==> src/rtl/lc3_br_pkg.sv <==
// lc3_br_pkg: shared types and constants for the LC-3 branch sequencer.
//   br_state_t  - sequencer FSM states
//   OP_BR       - BR opcode value
//   PCMUX_*     - PC source selects
//   ADDR2_*     - ADDR2MUX selects
//   NZP_RESET   - condition codes after reset (Z set)
//   cc_gen()    - N/Z/P encoding of a bus value
package lc3_br_pkg;

    typedef enum logic [2:0] {
        IDLE,
        DECODE,
        CALC_BEN,
        BR_TAKE,
        DONE
    } br_state_t;

    localparam logic [3:0] OP_BR       = 4'b0000;
    localparam logic [1:0] PCMUX_PC1   = 2'b00;
    localparam logic [1:0] PCMUX_ADDER = 2'b10;
    localparam logic [1:0] ADDR2_ZERO  = 2'b00;
    localparam logic [1:0] ADDR2_OFF9  = 2'b10;
    localparam logic [2:0] NZP_RESET   = 3'b010;

    function automatic logic [2:0] cc_gen(input logic [15:0] v);
        return (v == 16'd0) ? 3'b010 : v[15] ? 3'b100 : 3'b001;
    endfunction

endpackage

==> src/rtl/cc_reg.sv <==
// cc_reg: N/Z/P condition-code register loaded from the datapath bus.
//   Clk   - system clock
//   Reset - synchronous active-high reset (nzp -> Z)
//   LD_CC - load condition codes from Bus this cycle
//   Bus   - datapath bus value
//   nzp   - registered condition codes {N,Z,P}
module cc_reg
    import lc3_br_pkg::*;
(
    input  logic        Clk,
    input  logic        Reset,
    input  logic        LD_CC,
    input  logic [15:0] Bus,
    output logic [2:0]  nzp
);

    always_ff @(posedge Clk) begin
        if (Reset)
            nzp <= NZP_RESET;
        else if (LD_CC)
            nzp <= cc_gen(Bus);
    end

endmodule

==> src/rtl/br_sequencer.sv <==
// br_sequencer: LC-3 BR instruction sequencer (decode, BEN evaluation, PC load).
//   Clk, Reset      - clock and synchronous active-high reset
//   start           - evaluate IR (accepted only while idle)
//   IR              - instruction word {opcode, nzp mask, PCoffset9}
//   Bus, LD_CC      - condition-code source and load strobe
//   busy, done      - sequence in progress / one-cycle completion pulse
//   taken, BEN      - last sequence result / registered branch enable
//   nzp             - current condition codes
//   LD_PC, PCMUX, ADDR2MUX, ADDR1MUX - PC update controls to the datapath
//   br_count        - saturating count of taken branches
module br_sequencer
    import lc3_br_pkg::*;
(
    input  logic        Clk,
    input  logic        Reset,
    input  logic        start,
    input  logic [15:0] IR,
    input  logic [15:0] Bus,
    input  logic        LD_CC,
    output logic        busy,
    output logic        done,
    output logic        taken,
    output logic        BEN,
    output logic [2:0]  nzp,
    output logic        LD_PC,
    output logic [1:0]  PCMUX,
    output logic [1:0]  ADDR2MUX,
    output logic        ADDR1MUX,
    output logic [7:0]  br_count
);

    br_state_t  state, state_n;
    logic [3:0] op_q;
    logic [2:0] mask_q;
    logic       ben_n;
    logic       unused_ir;

    // The offset itself goes to the datapath adder; only its select lives here.
    assign unused_ir = ^IR[8:0];

    cc_reg u_cc (
        .Clk   (Clk),
        .Reset (Reset),
        .LD_CC (LD_CC),
        .Bus   (Bus),
        .nzp   (nzp)
    );

    // Uses the registered nzp, so a same-cycle LD_CC does not affect BEN.
    assign ben_n = |(mask_q & nzp);

    always_ff @(posedge Clk) begin
        if (Reset) begin
            state    <= IDLE;
            op_q     <= 4'd0;
            mask_q   <= 3'd0;
            BEN      <= 1'b0;
            taken    <= 1'b0;
            br_count <= 8'd0;
        end else begin
            state <= state_n;
            if (state == IDLE && start) begin
                op_q   <= IR[15:12];
                mask_q <= IR[11:9];
            end
            if (state == DECODE && op_q != OP_BR)
                taken <= 1'b0;
            if (state == CALC_BEN) begin
                BEN <= ben_n;
                if (!ben_n)
                    taken <= 1'b0;
            end
            if (state == BR_TAKE) begin
                taken    <= 1'b1;
                br_count <= br_count + {7'd0, br_count != 8'hFF};
            end
        end
    end

    always_comb begin
        state_n  = state;
        busy     = state != IDLE;
        done     = state == DONE;
        LD_PC    = state == BR_TAKE;
        PCMUX    = LD_PC ? PCMUX_ADDER : PCMUX_PC1;
        ADDR2MUX = LD_PC ? ADDR2_OFF9 : ADDR2_ZERO;
        ADDR1MUX = 1'b0;
        case (state)
            IDLE:     state_n = start ? DECODE : IDLE;
            DECODE:   state_n = (op_q == OP_BR) ? CALC_BEN : DONE;
            CALC_BEN: state_n = ben_n ? BR_TAKE : DONE;
            BR_TAKE:  state_n = DONE;
            DONE:     state_n = IDLE;
            default:  state_n = IDLE;
        endcase
    end

endmodule

==> config.mk <==
export PLATFORM = asap7
export DESIGN_NAME = br_sequencer
export DESIGN_NICKNAME = d
export VERILOG_FILES = /design/src/rtl/lc3_br_pkg.sv /design/src/rtl/cc_reg.sv /design/src/rtl/br_sequencer.sv
export SDC_FILE = /design/constraint.sdc
export NUM_CORES = 1
export LEC_CHECK = 0
export BUFFER_PORTS_ARGS = -buffer_cell BUFx4_ASAP7_75t_R
export CAP_MARGIN = 10
export CORE_ASPECT_RATIO = 0.75
export CORE_UTILIZATION = 35
export CORNER = WC
export DETAILED_ROUTE_END_ITERATION = 16
export PLACE_DENSITY_LB_ADDON = 0.3
export SYNTH_ARGS = -nofsm -noshare
export SYNTH_HDL_FRONTEND = slang
export SYNTH_HIERARCHICAL = 1
export SYNTH_MINIMUM_KEEP_SIZE = 0
export SYNTH_SLANG_ARGS = --single-unit
==> constraint.sdc <==
# times in ps, capacitances in fF
create_clock -name Clk -period 470 [get_ports Clk]
set_clock_uncertainty 10 [all_clocks]
set_input_delay 94 -clock Clk [delete_from_list [all_inputs] [get_ports Clk]]
set_output_delay 94 -clock Clk [all_outputs]
set_load 10 [all_outputs]
==> flow_summary.ini, run 1 <==
[power]
p_leak_nw = 310
irDropWorstVdd_mv = 1.26
p_total_mw = 0.0981
p_per_area_nw_per_um2 = 4360

[synth]
synth_area_leaders = DFFHQNx1 38%, OA211x2 10%, BUFx2 8.8%, INVx1 6.0%, NAND2x1 5.5%
synth_top_area_cell = DFFHQNx1
netlist_area_um2 = 17.4
synth_top_flop_cell = DFFHQNx1
async_flop_share_pct = 0
yosys_warnings = 33
synth.distinct_cells = 22
synth_top_area_share_pct = 38.5
syn_inst = 147
ys_ff_latch = 23
synth.avg_cell_area_um2 = 0.119
synth-seq-area-share_pct = 38.5

[layout]
final_nets = 218
finalNonFillerCells = 225
fin_util_pct = 46.7
num_antenna_cells = 0
n_fill_cell = 240
fin_area_um2 = 22.5
drive_above_1_share_pct = 45.3
area_delta_synth_final_pct = 29.0
layout_common_cells = 44 x BUFx4, 24 x INVx1, 22 x DFFHQNx1
multi_input_area_um2 = 7.92
seq_area_um2 = 6.72
layout_commonest_cell = BUFx4

[clock_tree]
cts-root-buf = BUFx2
cts_tree = built
clk_pin_slew_ps = 59
cts_buffers = 3
clockBufferDepth = 2
hold_buffers = 0
insertion_delay_ps = 72
cts_sinks = 23
cts_max_level = 1

[run]
max-cap-violations = 0

[routing]
wl_m3_um = 155
drt-vias-per-instance = 5.89
wl_m2_um = 128
drtIter0Drc = 10
wl_per_cell_um = 1.50
drc = 0
wl_m4_um = 27
vias = 1326
dr.pass1.iters = 3
final_antenna_net_count = 0
wl_um = 337

[timing]
fin_crit_ps = 453
holdWs_ps = 26.5
final.period_utilization_pct = 96.5
max_freq_ghz = 2.21
finalHoldViolCount = 0
max_slew_margin_pct = 59.4
setup_violations = 0
final.setup.worst_slack_ps = 16.6
tns_ps = 0
tightest_slew_ps = 130
slew_violations = 0

[floorplanning]
core_area_um2 = 48.1
die_w_um = 10.1
rows = 22
io_pins = 57
start_util_pct = 36.2
dieArea_um2 = 82.3
die_y_um = 8.11

[critical_path]
critical_path_required_ps = 366
reg2regPathDepth = 4
path_cells = NOR2x1 -> NAND2x1 -> INVx1 -> BUFx4
slowest_delay_ps = 117
crit_path_start_kind = flop
slowest_stage = DFFHQNx1
cp_data_arrival_time_ps = 349
timing_worst_setup_path_type = reg -> out
crit_fanout = 7
worst_setup_path_end_kind = output port

[global_route]
grt_max_degree = 13
grt_pass1_vias = 1319
gr-total-overflow = 0
grt.total_usage_pct = 5.24
grt_pass1_wl_um = 562

[placed_design]
dp_cells = 217
postPlaceCellArea_um2 = 21.8
pre_cts_slack_ps = 82.3
port_buffers = 44
dp_hpwl_um = 275
routabilityCongestion = 0.537

[status]
outcome = finished, final reports clean

[hold_path]
hold_class = in -> reg
worstHoldPathCells = 2
## final timing paths
| check | slack, ps | end | start |
|---|---|---|---|
| max | 17 | LD_PC | state[0] |
| min | 26 | state[2] | Reset |
| max reg2reg | 76 | br_count[5] | br_count[3] |
| min reg2reg | 87 | BEN | BEN |
## what timing repair did
| item | in CTS | in global routing |
|---|---|---|
| endpoints found under the hold margin | 0 | 0 |
| resized for setup | 0 | 1 |
| setup buffers | 0 | 4 |
| endpoints found under the setup margin | 0 | 5 |
## report_power, final
part           internal [mW]  switching [mW]  leakage (nW)
clock network        0.00676          0.0133          3.77
registers             0.0491         0.00165          62.2
logic                 0.0130          0.0140           244
total                 0.0688          0.0290           310
## routing by layer
layer  global-route usage [%]  up-vias  share of wire (%)
M3                       9.81       75                 46
M1                          -      551                  -
M7                          0        -                  0
M5                       2.80        0                7.1
M4                       1.97       35                8.0
M2                       11.2      665                 38
M6                          0        0                  0
## layout make-up
| class | instances | share of cell area, % |
|---|---|---|
| clock buffer | 4 | 1.30 |
| inverter | 24 | 4.67 |
| multi-input combinational | 76 | 35.2 |
| sequential | 23 | 29.9 |
| tap | 44 | 5.71 |
| tie | 3 | 0.584 |
| timing repair buffer | 51 | 22.6 |
## logic make-up after synthesis
family / count (synthesis) / synth area share [%]
other cells: 1 / 0.251
simple gates: 43 / 23.3
buf+inv: 47 / 15.8
flops: 23 / 38.5
compound gates: 33 / 22.1
## worst max-delay path: cells and delay by family (launching register included)
family,cells,cell delay [ps]
DFF,1,117
and+or+nand+nor,2,75
buffers and inverters,2,84
## flip-flops by register name (all words and copies together) (netlist names)
| register | cells |
|---|---|
| u_cc/nzp | 3 |
| taken | 1 |
| BEN | 1 |
| state | 3 |
| br_count | 8 |
| mask_q | 3 |
| op_q | 4 |
## synthesized netlist by cell type, types with 2 or more instances
library cell,number
OR3x1,6
AND3x1,7
NOR2x1,3
BUFx3,2
NAND2x1,11
AO21x1,5
OA211x2,15
OR2x2,2
INVx1,24
AND3x2,2
OR5x1,3
BUFx2,21
OA21x2,5
DFFHQNx1,23
OR4x1,7
OAI21x1,5
Power figures use the tool's default switching activity.
==> inputs of run 2 (changes only) <==
--- a/config.mk
+++ b/config.mk
@@ -7,7 +7,7 @@
 export LEC_CHECK = 0
 export BUFFER_PORTS_ARGS = -buffer_cell BUFx4_ASAP7_75t_R
 export CAP_MARGIN = 10
-export CORE_ASPECT_RATIO = 0.75
+export CORE_ASPECT_RATIO = 1.5
 export CORE_UTILIZATION = 35
 export CORNER = WC
 export DETAILED_ROUTE_END_ITERATION = 16
==> run 2 against run 1 <==
Compared with the run above:
- global-route usage decreased by 0.068 points
- first-iteration DRC count increased by 20%
- sequential power about the same
- fmax increased by 0.10%
- final cell count increased by 8.0%
- sequential share of layout area decreased by 0.67 points
- via count decreased by 2.9%
- routed wire length decreased by 2.7%
- combinational power about the same
- final area increased by 2.1%
- count of clock-buffer cells in the layout unchanged
- register-to-register slack got worse by 3 ps
- highest routed layer unchanged
==> flow_summary.ini, run 2 (synthesized netlist as in run 1, its figures left out) <==
[placed_design]
routabilityCongestion = 0.523
postPlaceCellArea_um2 = 22.3
pre_cts_slack_ps = 82.9
dp_hpwl_um = 278
port_buffers = 44
dp_cells = 235

[clock_tree]
cts_sinks = 23
cts_buffers = 3
clockBufferDepth = 2
insertion_delay_ps = 71
cts_max_level = 1
hold_buffers = 0
cts_tree = built
clk_pin_slew_ps = 58
cts-root-buf = BUFx2

[critical_path]
slowest_stage = DFFHQNx1
rrSetupSlack_ps = 73
critical_path_required_ps = 366
crit_buf_inv = 2
crit_fanout = 8
reg2regPathDepth = 4
timing_worst_setup_path_type = reg -> out
worst_setup_path_end_kind = output port
crit_family = flip-flops
crit_path_start_kind = flop
cp_data_arrival_time_ps = 349
r2r-end = br_count[5]
path_cells = AND3x1 -> INVx1 -> BUFx4
rr_startpoint = br_count[3]
slowest_delay_ps = 127

[routing]
vias = 1288
wl_per_cell_um = 1.35
wl_um = 328
drc = 0
drtIter0Drc = 12
dr.pass1.iters = 2
final_antenna_net_count = 0
drt-vias-per-instance = 5.30

[power]
p_leak_nw = 308
irDropWorstVdd_mv = 2.23
p_per_area_nw_per_um2 = 4260

[timing]
max_freq_ghz = 2.21
rsz0062_at_grt = no
setup_violations = 0
fin_crit_ps = 453
slew_violations = 0
finalHoldViolCount = 0
tns_ps = 0
final.period_utilization_pct = 96.4
tightest_slew_ps = 133
final.setup.worst_slack_ps = 17.0
max_slew_margin_pct = 58.4

[layout]
fin_area_um2 = 22.9
layout_common_cells = 44 x BUFx4, 23 x DFFHQNx1, 23 x INVx1
largest_register = br_count
reg.largest.list = br_count x8, op_q x4
finalNonFillerCells = 243
largest_reg_flops = 8
final_nets = 218
area_delta_synth_final_pct = 31.6
num_antenna_cells = 0
drive_above_1_share_pct = 45.3
layout_commonest_cell = BUFx4

[floorplanning]
core_area_um2 = 47.9
start_util_pct = 36.4
rows = 31
die_y_um = 10.6
io_pins = 57
die_w_um = 7.76
dieArea_um2 = 82.6

[global_route]
grt.total_usage_pct = 5.17
grt_max_degree = 13
grt_pass1_vias = 1407
grt_pass1_wl_um = 566
gr-total-overflow = 0

[hold_path]
worstHoldPathCells = 2
hold_class = in -> reg
worstHoldStart = Reset
worstHoldEndpoint = state[2]

[status]
outcome = finished, final reports clean

[run]
max-cap-violations = 0
## run 2: cell types whose count changed in the layout (fill, tap and decap cells not counted)
cell	change
BUFx6f	-1
DFFHQNx1	+1
INVx1	-1
BUFx3	+1
DFFHQNx2	-1
INVx2	+1
## run 2: through the flow
step | total power [mW] | hold WS (ps) | util, %
3_5_place_dp | 0.0791 | 91.7 | 46.6
5_1_grt | 0.101 | 28.5 | 47.9
3_3_place_gp | 0.0788 | 91.4 | 46.6
2_1_floorplan | 0.0734 | 77.0 | -
4_1_cts | 0.0979 | 29.0 | 47.4
6_report | 0.0978 | 29.2 | 47.9
## run 2: final cells by class
type | instances | area (µm²)
Clock buffer | 4 | 0.292
Fill cell | 275 | 25.0
Inverter | 24 | 1.06
Multi-Input combinational cell | 76 | 7.92
Sequential cell | 23 | 6.71
Tap cell | 62 | 1.81
Tie cell | 3 | 0.131
Timing Repair Buffer | 51 | 5.02
## run 2: worst max-delay path by stage
stage,depth (start not counted),from,slack (ps),end
floorplan,5,state[1],5,ADDR2MUX[1]
global placement,4,br_count[3],86,br_count[5]
detailed placement,4,br_count[3],83,br_count[5]
CTS,4,state[1],4,PCMUX[1]
global route,3,state[2],2,busy
finish,3,state[2],17,busy
## run 2: what timing repair did
| action | 4_1_cts | 5_1_grt |
|---|---|---|
| setup endpoints to repair | 3 | 4 |
| endpoints found under the hold margin | 0 | 0 |
| gates resized for setup | 0 | 1 |
| setup buffers | 1 | 3 |
| cloned | 0 | 0 |
## run 2: per-layer routing
metal,track usage (%),up-vias,routed length [µm],part of all wire [%]
M1,-,551,-,-
M2,9.00,655,110,34
M3,11.5,66,169,52
M4,3.06,16,39,12
M5,1.49,0,8,2.4
M6,0,0,0,0
M7,0,-,0,0
## run 2: report_power, final
part	switching [mW]	internal [mW]	total, mW
registers	0.00179	0.0490	0.0509
clock network	0.0133	0.00677	0.0201
logic	0.0139	0.0127	0.0269
==> inputs of run 3 (changes only) <==
--- a/config.mk
+++ b/config.mk
@@ -12,6 +12,7 @@
 export CORNER = WC
 export DETAILED_ROUTE_END_ITERATION = 16
 export PLACE_DENSITY_LB_ADDON = 0.3
+export RECOVER_POWER = 100
 export SYNTH_ARGS = -nofsm -noshare
 export SYNTH_HDL_FRONTEND = slang
 export SYNTH_HIERARCHICAL = 1
==> run 3 against run 2 <==
Compared with the run above:
- non-clock buffer count unchanged
- core utilization shrank 1.0 points
- clock power is essentially flat
- flip-flop and latch count stayed put
- via count did not move
- sequential share of layout area rose by 0.65 points
- combinational power is 2% lower
- final area down 2.2%
- fmax hardly changed
==> flow_summary.ini, run 3 (synthesized netlist as in run 1, its figures left out) <==
[routing]
wl_m3_um = 168
drc = 0
drt-vias-per-instance = 5.30
drtIter0Drc = 12
wl_per_cell_um = 1.36
wl_um = 330
wl_m2_um = 111
vias = 1288
dr.pass1.iters = 2
wl_m4_um = 39
final_antenna_net_count = 0

[clock_tree]
clockBufferDepth = 2
cts_sinks = 23
cts-root-buf = BUFx2
cts_max_level = 1
clk_pin_slew_ps = 58
hold_buffers = 0
cts_tree = built
cts_buffers = 3
insertion_delay_ps = 71

[layout]
num_antenna_cells = 0
n_fill_cell = 281
largest_reg_flops = 8
fin_area_um2 = 22.4
drive_above_1_share_pct = 45.3
reg.largest.list = br_count x8, op_q x4
largest_register = br_count
area_delta_synth_final_pct = 28.8
finalNonFillerCells = 243
multi_input_area_um2 = 7.92
seq_area_um2 = 6.71
fin_util_pct = 46.8
layout_common_cells = 27 x BUFx2, 27 x BUFx4, 23 x DFFHQNx1, 23 x INVx1, 15 x OA211x2
final_nets = 218

[power]
irDropWorstVdd_mv = 2.23
p_sw_mw = 0.0290
p_total_mw = 0.0973
clock_power_share_pct = 20.6
p_per_area_nw_per_um2 = 4330
swShare_pct = 29.8
p_comb_share_pct = 27.1
p_int_mw = 0.0680
p_seq_share_pct = 52.3
p_leak_nw = 279

[floorplanning]
dieArea_um2 = 82.6
io_pins = 57
die_y_um = 10.6
rows = 31
core_area_um2 = 47.9
start_util_pct = 36.4
die_w_um = 7.76

[critical_path]
crit_fanout = 8
crit_path_start_kind = flop
critical_path_required_ps = 366
rrSetupSlack_ps = 73
cp_data_arrival_time_ps = 349
worst_setup_path_end_kind = output port
timing_worst_setup_path_type = reg -> out

[global_route]
grtUsagem2_pct = 9.00
grt_util_m3_pct = 11.5
gr-total-overflow = 0
grt_max_degree = 13
m4_usage_pct = 3.06
grt_pass1_vias = 1407
grt.total_usage_pct = 5.17
grt-busiest-layer = M3
grt_pass1_wl_um = 566

[placed_design]
port_buffers = 44
dp_hpwl_um = 278
postPlaceCellArea_um2 = 22.3
routabilityCongestion = 0.523
pre_cts_slack_ps = 82.9
dp_cells = 235

[timing]
max_slew_margin_pct = 58.4
holdWs_ps = 29.3
setup_violations = 0
final.period_utilization_pct = 96.4
fin_crit_ps = 453
slew_violations = 0
finalHoldViolCount = 0
tightest_slew_ps = 133
rsz0062_at_grt = no
max_freq_ghz = 2.21
final.setup.worst_slack_ps = 17.0
tns_ps = 0

[status]
outcome = finished, final reports clean

[hold_path]
hold_class = in -> reg

[run]
max-cap-violations = 0
==> run 3: cell count changes in the layout (fill, tap and decap cells not counted) <==
| cell | delta |
|---|---|
| BUFx4 | -17 |
| BUFx2 | +17 |
==> run 3: what timing repair did <==
action / 4_1_cts / 5_1_grt
setup buffers: 1 / 3
resized for setup: 0 / 1
setup endpoints to repair: 3 / 4
==> run 3: path summary, 6_finish.rpt <==
kind,depth (start not counted),start,to
setup / recovery,3,state[2],busy
hold / removal,2,Reset,state[2]
setup reg to reg,4,br_count[3],br_count[5]
hold reg to reg,2,BEN,BEN
==> run 3: per-layer routing <==
| metal | vias to the layer above | part of all wire, % |
|---|---|---|
| M1 | 551 | - |
| M2 | 655 | 34 |
| M3 | 66 | 51 |
| M4 | 16 | 12 |
| M5 | 0 | 3.0 |
| M6 | 0 | 0 |
| M7 | - | 0 |
==> run 3: critical path, stage by stage (launching register included) <==
cell      delay, ps
DFFHQNx1        127
AND3x1           71
INVx1            21
BUFx4            57
==> run 3: layout make-up <==
class,count,area share (%)
well taps,62,8.06
multi-input cells,76,35.3
inverters,24,4.74
clock buffers,4,1.30
tie cells,3,0.585
repair buffers,51,20.1
flip-flops and latches,23,29.9
==> run 3: power groups by stage <==
| stage | logic, mW | registers, mW | clock network [mW] |
|---|---|---|---|
| floorplan | 0.0212 | 0.0522 | 0 |
| global placement | 0.0257 | 0.0530 | 0 |
| detailed placement | 0.0260 | 0.0531 | 0 |
| CTS | 0.0265 | 0.0510 | 0.0204 |
| global route | 0.0275 | 0.0511 | 0.0216 |
| finish | 0.0263 | 0.0509 | 0.0201 |
